--- config.mk ---
export PLATFORM = asap7
export DESIGN_NAME = mod10_counter
export DESIGN_NICKNAME = d
export VERILOG_FILES = /design/src/rtl/mod10_counter_pkg.sv /design/src/rtl/mod10_counter_next.sv /design/src/rtl/mod10_counter.sv
export SDC_FILE = /design/constraint.sdc
export NUM_CORES = 1
export LEC_CHECK = 0
export BUFFER_PORTS_ARGS = -buffer_cell BUFx3_ASAP7_75t_R
export CAP_MARGIN = 25
export CORE_AREA = 1.5 1.5 5.6 5.8
export CORNER = BC
export DETAILED_ROUTE_END_ITERATION = 10
export DIE_AREA = 0 0 7.1 7.3
export MAX_ROUTING_LAYER = M5
export PLACE_DENSITY = 0.48
export SLEW_MARGIN = 5
export SYNTH_ARGS = -nofsm -noshare
export SYNTH_HDL_FRONTEND = slang
export SYNTH_SLANG_ARGS = --single-unit
--- constraint.sdc ---
# times in ps, capacitances in fF
create_clock -name clk -period 270 [get_ports clk]
set_clock_uncertainty 10 [all_clocks]
set_input_delay 54 -clock clk [delete_from_list [all_inputs] [get_ports clk]]
set_output_delay 54 -clock clk [all_outputs]
set_load 3 [all_outputs]
--- src/rtl/mod10_counter_pkg.sv ---
// -----------------------------------------------------------------------------
// mod10_counter_pkg
//   Shared constants, types and helpers for the decade counter.
//   - MOD10_WIDTH / MOD10_MODULUS : default counter width and modulus
//   - count_t                     : default-width count/din type
//   - clamp_load()                : maps an out-of-range load value to 0
// -----------------------------------------------------------------------------
package mod10_counter_pkg;

  localparam int MOD10_WIDTH   = 4;
  localparam int MOD10_MODULUS = 10;

  typedef logic [MOD10_WIDTH-1:0] count_t;

  // Unsigned compare: values MOD10_MODULUS..2**MOD10_WIDTH-1 load as 0.
  function automatic count_t clamp_load(input count_t din);
    return (din < count_t'(MOD10_MODULUS)) ? din : '0;
  endfunction

endpackage

--- src/rtl/mod10_counter_next.sv ---
// -----------------------------------------------------------------------------
// mod10_counter_next
//   Purely combinational next-state logic for the decade counter.
//   Ports:
//     count      in   WIDTH  current registered count
//     load       in   1      parallel-load request (wins over increment)
//     din        in   WIDTH  load value, clamped to 0 when >= MODULUS
//     next_count out  WIDTH  value to register on the next edge
//     wrap       out  1      high when this edge wraps MODULUS-1 -> 0 by increment
// -----------------------------------------------------------------------------
module mod10_counter_next
  import mod10_counter_pkg::*;
#(
  parameter int MODULUS = MOD10_MODULUS,
  parameter int WIDTH   = MOD10_WIDTH
) (
  input  logic [WIDTH-1:0] count,
  input  logic             load,
  input  logic [WIDTH-1:0] din,
  output logic [WIDTH-1:0] next_count,
  output logic             wrap
);

  localparam logic [WIDTH-1:0] TERMINAL = WIDTH'(MODULUS - 1);

  logic [WIDTH-1:0] load_value;
  logic [WIDTH:0]   count_inc;
  logic             inc_msb_unused;

  generate
    if (MODULUS == MOD10_MODULUS && WIDTH == MOD10_WIDTH) begin : g_pkg_clamp
      assign load_value = clamp_load(din);
    end else begin : g_generic_clamp
      localparam logic [WIDTH:0] MOD_EXT = (WIDTH+1)'(MODULUS);
      assign load_value = ({1'b0, din} < MOD_EXT) ? din : '0;
    end
  endgenerate

  // One extra bit so the sum can never wrap silently; the top bit is never
  // needed because the terminal compare below catches MODULUS-1 first.
  assign count_inc      = {1'b0, count} + (WIDTH+1)'(1);
  assign inc_msb_unused = count_inc[WIDTH];

  // NOTE: every output gets a default before any branch so no latch is inferred.
  always_comb begin
    next_count = count_inc[WIDTH-1:0];
    wrap       = 1'b0;
    if (load) begin
      next_count = load_value;
    end else if (count == TERMINAL) begin
      next_count = '0;
      wrap       = 1'b1;
    end
  end

endmodule

--- src/rtl/mod10_counter.sv ---
// -----------------------------------------------------------------------------
// mod10_counter
//   Loadable decade (modulo-MODULUS) up-counter. Counts 0..MODULUS-1, wraps,
//   and accepts a synchronous parallel load; out-of-range loads clamp to 0.
//   Optional feature macro: MOD10_COUNTER_CARRY_EN adds a registered carry_out.
//   Ports:
//     clk        in   1      rising-edge clock
//     rst        in   1      asynchronous active-high reset (count -> 0)
//     load       in   1      synchronous parallel load, priority over increment
//     din        in   WIDTH  load value
//     count      out  WIDTH  registered count, always < MODULUS
//     carry_out  out  1      (MOD10_COUNTER_CARRY_EN only) one-cycle pulse on
//                            the edge where count wraps MODULUS-1 -> 0
// -----------------------------------------------------------------------------
module mod10_counter
  import mod10_counter_pkg::*;
#(
  parameter int MODULUS = MOD10_MODULUS,
  parameter int WIDTH   = MOD10_WIDTH
) (
  input  logic             clk,
  input  logic             rst,
  input  logic             load,
  input  logic [WIDTH-1:0] din,
  output logic [WIDTH-1:0] count
`ifdef MOD10_COUNTER_CARRY_EN
  ,
  output logic             carry_out
`endif
);

  logic [WIDTH-1:0] next_count;
  logic             wrap;

  mod10_counter_next #(
    .MODULUS(MODULUS),
    .WIDTH  (WIDTH)
  ) u_next (
    .count     (count),
    .load      (load),
    .din       (din),
    .next_count(next_count),
    .wrap      (wrap)
  );

  // NOTE: sequential state uses non-blocking assignments so every register
  // samples pre-edge values regardless of process ordering.
  always_ff @(posedge clk or posedge rst) begin
    if (rst) begin
      count <= '0;
    end else begin
      count <= next_count;
    end
  end

`ifdef MOD10_COUNTER_CARRY_EN
  // wrap is already suppressed by load, so a load at the terminal count or a
  // load of 0 never pulses carry_out.
  always_ff @(posedge clk or posedge rst) begin
    if (rst) begin
      carry_out <= 1'b0;
    end else begin
      carry_out <= wrap;
    end
  end
`else
  logic wrap_unused;
  assign wrap_unused = wrap;
`endif

endmodule

--- asap7_excerpts/config.mk ---
# Some lines of asap7/config.mk
# The design's config.mk overrides what is set with ?=.
export DONT_USE_CELLS          = *x1p*_ASAP7* *xp*_ASAP7*
export DONT_USE_CELLS          += SDF* ICG*
export IO_PLACER_H             ?= M4
export IO_PLACER_V             ?= M5
export MIN_ROUTING_LAYER       ?= M2
export MIN_CLK_ROUTING_LAYER   ?= M4
export MAX_ROUTING_LAYER       ?= M7
--- asap7_excerpts/tech.lef ---
# Some lines of asap7/lef/asap7_tech_1x_201209.lef
LAYER M2
  TYPE ROUTING ;
  DIRECTION HORIZONTAL ;
  WIDTH 0.018 ;
  PITCH 0.045 0.036 ;
END M2
LAYER M3
  TYPE ROUTING ;
  DIRECTION VERTICAL ;
  PITCH 0.036 ;
  WIDTH 0.018 ;
END M3
LAYER M4
  TYPE ROUTING ;
  DIRECTION HORIZONTAL ;
  PITCH 0.048 ;
  WIDTH 0.024 ;
END M4
LAYER M5
  TYPE ROUTING ;
  DIRECTION VERTICAL ;
  PITCH 0.048 ;
  WIDTH 0.024 ;
END M5
LAYER M6
  TYPE ROUTING ;
  DIRECTION HORIZONTAL ;
  PITCH 0.064 ;
  WIDTH 0.032 ;
END M6
LAYER M7
  TYPE ROUTING ;
  DIRECTION VERTICAL ;
  PITCH 0.064 ;
  WIDTH 0.032 ;
  TYPE ROUTING ;
  DIRECTION VERTICAL ;
END M7
# Some lines of asap7/lef/asap7sc7p5t_28_R_1x_220121a.lef
SITE asap7sc7p5t
  CLASS CORE ;
  SIZE 0.054 BY 0.270 ;
END asap7sc7p5t
--- asap7_excerpts/setRC.tcl ---
# Some lines of asap7/setRC.tcl
# kohm/um and fF/um, for estimates until the routed wires are extracted.
set_layer_rc -layer M2 -resistance 4.62311E-02 -capacitance 1.84542E-01
set_layer_rc -layer M3 -resistance 3.63251E-02 -capacitance 1.53955E-01
set_layer_rc -layer M4 -resistance 2.03083E-02 -capacitance 1.89434E-01
set_layer_rc -layer M5 -resistance 1.93005E-02 -capacitance 1.71593E-01
set_layer_rc -layer M6 -resistance 1.18619E-02 -capacitance 1.76146E-01
set_layer_rc -layer M7 -resistance 1.25311E-02 -capacitance 1.47030E-01
set_wire_rc -signal -resistance 3.23151E-02 -capacitance 1.73323E-01
set_wire_rc -clock -resistance 5.13971E-02 -capacitance 1.44549E-01
--- asap7_excerpts/cells.lib ---
/* Excerpt of the cell library that the flow read, with its values unchanged. It holds, for a
   selection of cell families, the type with the most total area after synthesis of run 1. It also
   covers part of the worst setup path after synthesis of run 1. Delay tables are given for some
   arcs of that path. All files have the units and conditions of the first. Everything else is left
   out. */
/* asap7/lib/NLDM/asap7sc7p5t_AO_RVT_FF_nldm_211120.lib.gz */
library (asap7sc7p5t_AO_RVT_FF_nldm_211120) {
  delay_model : table_lookup;
  capacitive_load_unit (1,ff);
  leakage_power_unit : "1pW";
  time_unit : "1ps";
  voltage_unit : "1V";
  nom_temperature : 0;
  nom_voltage : 0.77;
  operating_conditions (PVT_0P77V_0C) {
    process : 1;
    temperature : 0;
    voltage : 0.77;
  }
  cell (AO21x1_ASAP7_75t_R) {
    area : 0.08748;
    leakage_power () {
      value : 82.0151;
    }
    pin (Y) {
      direction : output;
      function : "(A1 * A2) + (B)";
    }
    pin (A1) {
      direction : input;
      capacitance : 0.620008;
    }
    pin (A2) {
      direction : input;
      capacitance : 0.634173;
    }
    pin (B) {
      direction : input;
      capacitance : 0.634463;
    }
  }
}
/* asap7/lib/NLDM/asap7sc7p5t_INVBUF_RVT_FF_nldm_220122.lib.gz */
library (asap7sc7p5t_INVBUF_RVT_FF_nldm_211120) {
  lu_table_template (delay_template_7x7_x1) {
    variable_1 : input_net_transition;
    variable_2 : total_output_net_capacitance;
  }
  cell (INVx3_ASAP7_75t_R) {
    area : 0.0729;
    pin (Y) {
      direction : output;
      function : "!A";
      timing () {
        related_pin : "A";
        timing_sense : negative_unate;
        timing_type : combinational;
        cell_fall (delay_template_7x7_x1) {
          index_1 ("5, 10, 20, 40, 80, 160, 320");
          index_2 ("1.44, 2.88, 5.76, 11.52, 23.04, 46.08, 92.16");
          values ( \
            "3.94595, 5.15738, 7.41293, 11.901, 20.8236, 38.685, 74.3975", \
            "4.88319, 6.47355, 8.99894, 13.435, 22.4194, 40.3153, 75.9561", \
            "6.05869, 8.23703, 11.5694, 16.7122, 25.6521, 43.4184, 79.0566", \
            "7.5174, 10.3766, 14.8628, 21.7159, 32.1808, 49.7489, 85.6011", \
            "9.16174, 12.9761, 18.9832, 28.1473, 41.9186, 62.8259, 98.5197", \
            "10.7417, 15.8353, 23.78, 36.1412, 54.7289, 82.2742, 124.39", \
            "11.5176, 18.3699, 29.0326, 45.4385, 70.5542, 107.662, 162.674" \
          );
        }
      }
    }
    pin (A) {
      direction : input;
      capacitance : 1.95945;
    }
  }
}
/* asap7/lib/NLDM/asap7sc7p5t_OA_RVT_FF_nldm_211120.lib.gz */
library (asap7sc7p5t_OA_RVT_FF_nldm_211120) {
  cell (OA211x2_ASAP7_75t_R) {
    area : 0.11664;
    leakage_power () {
      value : 109.87;
    }
    pin (Y) {
      direction : output;
      function : "(A1 * B * C) + (A2 * B * C)";
    }
    pin (A1) {
      direction : input;
      capacitance : 0.541166;
    }
    pin (A2) {
      direction : input;
      capacitance : 0.570419;
    }
    pin (B) {
      direction : input;
      capacitance : 0.437017;
    }
    pin (C) {
      direction : input;
      capacitance : 0.447261;
    }
  }
}
/* asap7/lib/NLDM/asap7sc7p5t_SIMPLE_RVT_FF_nldm_211120.lib.gz */
library (asap7sc7p5t_SIMPLE_RVT_FF_nldm_250407) {
  lu_table_template (delay_template_7x7) {
    variable_1 : input_net_transition;
    variable_2 : total_output_net_capacitance;
  }
  cell (AND3x1_ASAP7_75t_R) {
    area : 0.08748;
    cell_leakage_power : 64.4823;
    leakage_power () {
      value : 64.4823;
    }
    pin (Y) {
      direction : output;
      function : "(A * B * C)";
    }
    pin (A) {
      direction : input;
      capacitance : 0.653322;
    }
    pin (B) {
      direction : input;
      capacitance : 0.612447;
    }
    pin (C) {
      direction : input;
      capacitance : 0.645417;
    }
  }
  cell (OR3x1_ASAP7_75t_R) {
    area : 0.08748;
    pin (Y) {
      direction : output;
      function : "(A) + (B) + (C)";
      timing () {
        related_pin : "C";
        timing_sense : positive_unate;
        timing_type : combinational;
        cell_fall (delay_template_7x7) {
          index_1 ("5, 10, 20, 40, 80, 160, 320");
          index_2 ("0.72, 1.44, 2.88, 5.76, 11.52, 23.04, 46.08");
          values ( \
            "19.7481, 22.3152, 26.5745, 33.9556, 47.627, 74.3527, 127.546", \
            "20.6325, 23.1986, 27.4568, 34.8433, 48.5186, 75.2448, 128.466", \
            "22.3352, 24.8895, 29.1497, 36.5426, 50.231, 76.9363, 130.167", \
            "24.8863, 27.5249, 31.9081, 39.4055, 53.1461, 79.8719, 133.097", \
            "28.8688, 31.6153, 36.1276, 43.787, 57.6517, 84.5071, 137.781", \
            "35.5537, 38.5003, 43.2339, 51.0964, 65.1403, 92.0723, 145.468", \
            "46.9844, 50.262, 55.4162, 63.687, 78.1133, 105.19, 158.615" \
          );
        }
      }
    }
    pin (A) {
      direction : input;
      capacitance : 0.653695;
    }
    pin (B) {
      direction : input;
      capacitance : 0.613187;
    }
    pin (C) {
      direction : input;
      capacitance : 0.646268;
    }
  }
}
/* asap7/lib/NLDM/asap7sc7p5t_SEQ_RVT_FF_nldm_220123.lib */
library (asap7sc7p5t_SEQ_RVT_FF_nldm_220123) {
  lu_table_template (delay_template_7x7) {
    variable_1 : input_net_transition;
    variable_2 : total_output_net_capacitance;
  }
  cell (DFFASRHQNx1_ASAP7_75t_R) {
    area : 0.37908;
    leakage_power () {
      value : 190.671;
    }
    pin (QN) {
      direction : output;
      function : "IQN";
      timing () {
        related_pin : "CLK";
        timing_sense : non_unate;
        timing_type : rising_edge;
        cell_rise (delay_template_7x7) {
          index_1 ("5, 10, 20, 40, 80, 160, 320");
          index_2 ("0.72, 1.44, 2.88, 5.76, 11.52, 23.04, 46.08");
          values ( \
            "36.9439, 40.4758, 46.3054, 55.9834, 72.4464, 103.23, 163.707", \
            "38.459, 42.001, 47.8334, 57.5094, 74.0094, 104.727, 165.441", \
            "41.1668, 44.7092, 50.5411, 60.2201, 76.7139, 107.432, 168.159", \
            "45.1073, 48.6359, 54.4694, 64.1477, 80.6348, 111.372, 172.001", \
            "50.24, 53.786, 59.6159, 69.2883, 85.7843, 116.456, 177.253", \
            "56.9003, 60.432, 66.263, 75.9417, 92.3965, 123.158, 183.723", \
            "64.9872, 68.507, 74.3301, 83.9773, 100.474, 131.281, 191.669" \
          );
        }
      }
    }
    pin (CLK) {
      direction : input;
      capacitance : 0.503152;
    }
    pin (D) {
      direction : input;
      capacitance : 0.623429;
    }
    pin (RESETN) {
      direction : input;
      capacitance : 0.802909;
    }
    pin (SETN) {
      direction : input;
      capacitance : 1.16446;
    }
    ff (IQN,IQNN) {
      clear : "!SETN";
      clocked_on : "CLK";
      next_state : "!D";
      preset : "!RESETN";
    }
  }
}
==> Word level (Yosys, flattened, before mapping) <==
Cells that the tools add are included.
{ "op_classes": {"n_addsub": 1, "magnitude_cmp": 1, "n_eq_ne": 1, "n_mux": 3} }
{ "ops": {"columns": ["op", "count"], "rows": [
  ["2-to-1 mux 4 bit", 3],
  ["adder 4 x 1 -> 4 bit (second input constant)", 1],
  ["== test 4 bit (second input constant)", 1],
  ["less-than comparator 4 bit (second input constant)", 1]
]} }
{ "word_totals": {"register_bits": 4, "inputBits": 7, "output_inout_bits": 4} }

==> Longest topological paths before layout <==
Gate-level depths: netlist of run 1.
{ "logic_depth": {"ltp_word": 3, "ltp_mapped": 4, "mapped_depth_nobuf": 4} }

==> Modules after synthesis <==
A second synthesis of run 1 with hierarchy kept.
{ "hier_totals": {"hier_cells": 35, "hier_area_um2": 4.112} }
{ "by_module_without_submodules": {"columns": ["module", "instances", "cells_per_inst", "area_per_inst_um2", "seq_area_each_um2"], "rows": [
  ["mod10_counter_next", 1, 25, 2.187, 0.000],
  ["mod10_counter", 1, 10, 1.925, 1.516]
]} }

==> Least setup slack after synthesis of run 1 <==
OpenSTA, ideal clock, no wires.
{ "synth_path": {"path_kind": "reg-to-reg", "start": "register count[2]", "end": "register count[3]", "setup_ps": 15.0, "arrival_ps": 117.6, "t_required_ps": 245.0, "slack_ps": 127.4, "path_stages_with_launch": 5, "n_path_buf": 0, "synth_period_minus_slack_ps": 142.6, "cell_sequence": "DFFASRHQNx1 INVx3 OR3x1 OA211x2 OAI21x1"} }
{ "synth_between": {"elab_chain_cells": 3, "elab_cells_between_ends": 4} }
{ "synth_lines": {"columns": ["element", "line", "source"], "rows": [
  ["start, declared", "mod10_counter.sv:25", "output logic [WIDTH-1:0] count"],
  ["start signal, assigned", "mod10_counter.sv:52", "count <= next_count;"],
  ["adder 4 x 1 -> 4 bit / == test 4 bit (equally long branches)", "mod10_counter_next.sv:41, mod10_counter_next.sv:50", null],
  ["2-to-1 mux 4 bit *", "mod10_counter_next.sv:50", "end else if (count == TERMINAL) begin"],
  ["2-to-1 mux 4 bit *", "mod10_counter_next.sv:48", "if (load) begin"],
  ["via next_count[3]", "mod10_counter.sv:32", "logic [WIDTH-1:0] next_count;"]
]} }
The timed path passes the listed nets; every way through them passes the cells marked *.

==> Final worst setup path of run 1 <==
{ "layout_path": {"start": "register count[0]", "end": "output count[0]"} }
No word-level cell between the ends.

==> The excerpt's cells in the synthesized netlist of run 1 <==
{ "synth_cell_usage": {"columns": ["cell", "count", "area_um2"], "rows": [
  ["DFFASRHQNx1", 4, 1.516],
  ["AND3x1", 3, 0.262],
  ["AO21x1", 3, 0.262],
  ["OA211x2", 2, 0.233],
  ["INVx3", 2, 0.146],
  ["OR3x1", 1, 0.087],
  ["types not in the excerpt (9)", 14, 1.181],
  ["all cells", 29, 3.689]
]} }

==> Slew, load and delay along the worst setup path after synthesis of run 1 <==
OpenSTA, ideal clock, no wires.
{ "synth_launch": {"path_kind": "reg-to-reg", "launch_clock_arrival_ps": 0.0} }
{ "synth_path_arcs": {"columns": ["cell", "arc", "edges", "in_slew_ps", "load_cap_fF", "cell_delay_ps", "out_arrival_ps"], "rows": [
  ["DFFASRHQNx1", "CLK->QN", "rise->rise", 0.0, 4.28, 49.5, 49.5],
  ["INVx3", "A->Y", "rise->fall", 35.4, 4.22, 11.8, 61.3],
  ["OR3x1", "C->Y", "fall->fall", 14.7, 0.44, 20.4, 81.8],
  ["OA211x2", "C->Y", "fall->fall", 7.7, 1.08, 27.2, 109.0],
  ["OAI21x1", "A2->Y", "fall->rise", 10.3, 0.62, 8.6, 117.6]
]} }
{ "synth_capture": {"arrival_ps": 117.6, "t_required_ps": 245.0, "slack_ps": 127.4} }

==> results.cfg, run 1 <==
[sta]
rsz0062_at_grt = false
hold_viol_final = 0
setup_tns_ps = 0
finalMaxSlewViolations = 0
worst_pin_slew_ps = 43.4
hold-worst-slack_ps = 21.5
min_period_over_period_pct = 63.6
timing.slew.headroom_pct = 86.4
setup_slack_ps = 98.4
max_freq_mhz = 5830
min_period_ps = 172
setup_viol = 0

[clock_tree]
path_clk_slew_ps = 7
cts_buffers = 3
cts_tree = built
cts.sinks = 4
clk_latency_ps = 25
cts_hold_buf = 0
cts_resized = 0
cts_setup_buffers = 0
clock-root-buffer = BUFx2
htree_levels = 1
max-clock-path-buffers = 2

[power_and_ir_drop]
p_sw_mw = 0.0242
combPwrFrac_pct = 35.2
intPower_mw = 0.0496
fin_total_pwr_mw = 0.0738
peakVddDrop_mv = 1.62
powerDensity_nw_per_um2 = 12800
leakage_nw = 2.58
p_sw_share_pct = 32.8
power_frac_seq_pct = 34.1
clock_power_share_pct = 30.7

[route]
route.layer.m2.wl_um = 30
first_pass_iters = 2
route.m3.wl_um = 35
finalWirelength_um = 75
drtIter0Drc = 38
route.detailed.vias_per_inst = 4.15
wl_m4_um = 3
drtAntennaViolNets = 0
vias = 311
routedWlPerCell_um = 1.00
drcViolationCount = 0

[logic_synthesis]
ys_ff_latch = 4
synth-async-reset-ratio_pct = 100
synthTopCellsByCount = DFFASRHQNx1, AND3x1, AO21x1, INVx1
syn_avg_cell_area_um2 = 0.127
synthCells = 29
ys_seq_area_share_pct = 41.1
synth.most_common_cell = DFFASRHQNx1
ys_types = 15
synth_top_area_cell = DFFASRHQNx1
synth_ff_type = DFFASRHQNx1
netlist_area_um2 = 3.69
yosys.area.top_type_share_pct = 41.1
ys_top_cells_by_area = DFFASRHQNx1, AND3x1, AO21x1
yosys_warnings = 1

[floorplan]
die_w_um = 7.10
core-area_um2 = 16.4
die-area_um2 = 51.8
io_pins = 11
die_h_um = 7.30
start_util_pct = 22.5
rows = 15

[critical_path]
critPathCaptureType = output pin
arrival_ps = 108
worst-setup-path-type = reg2out
cp-start-kind = flop
critPathRequiredTime_ps = 206
path_max_fanout = 5

[worst_hold_path]
min_path_type = in2async

[cells_and_area]
largest_reg_flops = 4
reg.largest.list = count (4)
finish.utilization_pct = 35.3
top_register = count
drive_gt1_share_pct = 48.9
diodes = 0
area_growth_pct = 56.9
fin_nets = 54

[place]
post-place-ws_ps = 125
finalWeightedCongestion = 0.484
io_buffers = 10
hpwl_um = 70.5

[global_routing]
grt_util_all_layers_pct = 2.71
grt_pass1_vias = 324
grt_pass1_wl_um = 125
grt-ovfl-total = 0
grt_max_degree = 6

[flow_run]
cap_violations = 0

[run_status]
outcome = complete, no violations
## through the flow
| stage | instances | instance area, um^2 |
|---|---|---|
| 2_1_floorplan | 32 | 3.82 |
| 3_3_place_gp | 72 | 5.57 |
| 3_5_place_dp | 72 | 5.57 |
| 4_1_cts | 75 | 5.79 |
| 5_1_grt | 75 | 5.79 |
| 6_report | 75 | 5.79 |
## metal layers
metal | global-route usage (%) | share of wire, %
M5 | 2.12 | 6.7
M2 | 3.93 | 40
M4 | 0.568 | 4.0
M3 | 3.72 | 47
M6 | - | 0
M7 | - | 0
## cell type report
cell class / count / area [um^2]
fillers: 90 / 10.6
multi-input cells: 17 / 1.74
flip-flops and latches: 4 / 1.52
repair buffers: 10 / 0.875
well taps: 30 / 0.875
inverters: 7 / 0.394
clock buffers: 3 / 0.219
tie cells: 4 / 0.175
## placed cells by master (no fill, tap or decap), types with 2 or more instances in the layout
cell         instances
INVx1                3
OA211x2              2
AND3x1               3
INVx2                2
AO21x1               3
BUFx2                3
OAI21x1              2
TIEHIx1              4
INVx3                2
OR4x1                2
BUFx3               10
DFFASRHQNx1          4
## cells by family (layout without fill, tap and decap cells)
logic type             Yosys count  in the layout  share of synthesized area, %
AO/OA/AOI/OAI                    9              9                          25.3
AND/OR/NAND/NOR                  7              7                          17.4
buffers and inverters            7             20                          10.7
flip-flops                       4              4                          41.1
other                            1              4                          1.19
XOR/XNOR                         1              1                          4.35
## worst paths after layout
path | startpoint | end | slack, ps | cells past startpoint
max | count[0] | count[0] | 98 | 2
min | rst | count[2] | 22 | 2
max reg2reg | count[0] | count[3] | 125 | 3
min reg2reg | count[0] | count[0] | 49 | 1
max in group asynchronous | rst | count[0] | 220 | 2
min in group clk | load | count[3] | 27 | 2
## worst max-delay path: stages (launching register included)
cell         delay, ps
DFFASRHQNx1         56
INVx3               11
BUFx3               16
## power by group through the flow
stage               combinational (mW)  clock (mW)  sequential (mW)
finish                          0.0260      0.0227           0.0252
CTS                             0.0263      0.0231           0.0252
floorplan                       0.0171           0           0.0249
detailed placement              0.0262           0           0.0254
global placement                0.0263           0           0.0255
global route                    0.0272      0.0239           0.0256
No activity file was read; power rests on OpenSTA's default activity.
==> inputs of run 2 (changes only) <==
clock period = 175 ps   (was 270 ps; I/O delays follow)
==> results.cfg, run 2 (synthesis gave the netlist of run 1 again) <==
[cells_and_area]
top_register = count
final_common_cell = BUFx3
area_growth_pct = 56.9
final_cell_area_um2 = 5.79
largest_reg_flops = 4
final_cell_mix = BUFx3, DFFASRHQNx1, TIEHIx1
fin_nets = 54
drive_gt1_share_pct = 48.9
diodes = 0
reg.largest.list = count (4)

[route]
finalWirelength_um = 78
drtAntennaViolNets = 0
drtIter0Drc = 5
top_layer_used = M5
route.detailed.vias_per_inst = 4.07
first_pass_iters = 2
vias = 305
drcViolationCount = 0
route.m3.wl_um = 33
routedWlPerCell_um = 1.04
route.layer.m2.wl_um = 33
wl_m4_um = 5

[global_routing]
grt_pass1_wl_um = 124
grt-ovfl-total = 0
grt_util_all_layers_pct = 2.68
grt_pass1_vias = 317
grt_max_degree = 6

[place]
finalWeightedCongestion = 0.504
hpwl_um = 66.2
dpl_cell_area_um2 = 5.57
post-place-ws_ps = 30.9
io_buffers = 10

[floorplan]
die_w_um = 7.10
start_util_pct = 22.5
io_pins = 11
rows = 15
die_h_um = 7.30
core-area_um2 = 16.4
die-area_um2 = 51.8

[clock_tree]
clock-root-buffer = BUFx2
max-clock-path-buffers = 2
cts_tree = built
path_clk_slew_ps = 7
cts_setup_buffers = 0
htree_levels = 1
cts_hold_buf = 0
clk_latency_ps = 25
cts_resized = 0
cts.sinks = 4
cts_buffers = 3

[critical_path]
path_cells = INVx3 -> BUFx3
r2r_cells = 3
cp-start-kind = flop
arrival_ps = 109
slowest_delay_ps = 57
cp_num_cells = 2
critPathCaptureType = output pin
cp_top_family = flip-flops
worst-setup-path-type = reg2out
cp_slowest_cell = DFFASRHQNx1
path_buf_inv = 2
path_max_fanout = 5
critPathRequiredTime_ps = 130

[power_and_ir_drop]
peakVddDrop_mv = 2.71
powerDensity_nw_per_um2 = 19900
leakage_nw = 2.58

[worst_hold_path]
min_path_type = in2async

[sta]
min_period_over_period_pct = 88.3
timing.slew.headroom_pct = 86.2
setup_slack_ps = 20.5
finalMaxSlewViolations = 0
setup_viol = 0
max_freq_mhz = 6470
setup_tns_ps = 0
min_period_ps = 154
rsz0062_at_grt = false
worst_pin_slew_ps = 44.1
hold_viol_final = 0

[flow_run]
cap_violations = 0

[run_status]
outcome = complete, no violations
run 2: layer usage:
metal  up-vias  GRT usage [%]
M3          21           3.53
M7           -              -
M1         126              -
M4           7          0.892
M2         151           3.94
M6           0              -
M5           0           1.87
run 2: path summary, 6_finish.rpt:
kind,from,endpoint,slack (ps)
setup / recovery,count[0],count[0],21
hold / removal,rst,count[0],1
setup reg to reg,count[0],count[3],30
hold reg to reg,count[0],count[0],50
max in group asynchronous,rst,count[1],144
min in group clk,load,count[3],8
run 2: per-stage QoR:
stage | power (mW) | util [%] | hold WS, ps | cells
after global placement | 0.0801 | 34.0 | 33.3 | 72
after CTS | 0.116 | 35.3 | 1.09 | 75
after floorplan | 0.0648 | - | 20.3 | 32
after detailed placement | 0.0795 | 34.0 | 33.4 | 72
final | 0.115 | 35.3 | 1.36 | 75
after global routing | 0.119 | 35.3 | 1.23 | 75
run 2: area by class of cell:
cell class / count / area [um^2]
multi-input cells: 17 / 1.74
well taps: 30 / 0.875
inverters: 7 / 0.394
repair buffers: 10 / 0.875
clock buffers: 3 / 0.219
fillers: 97 / 10.6
flip-flops and latches: 4 / 1.52
tie cells: 4 / 0.175
run 2: report_power, final:
| part | switching, mW | internal [mW] |
|---|---|---|
| logic | 0.0173 | 0.0226 |
| registers | 0.00764 | 0.0314 |
| clock network | 0.0136 | 0.0225 |
| total | 0.0386 | 0.0765 |
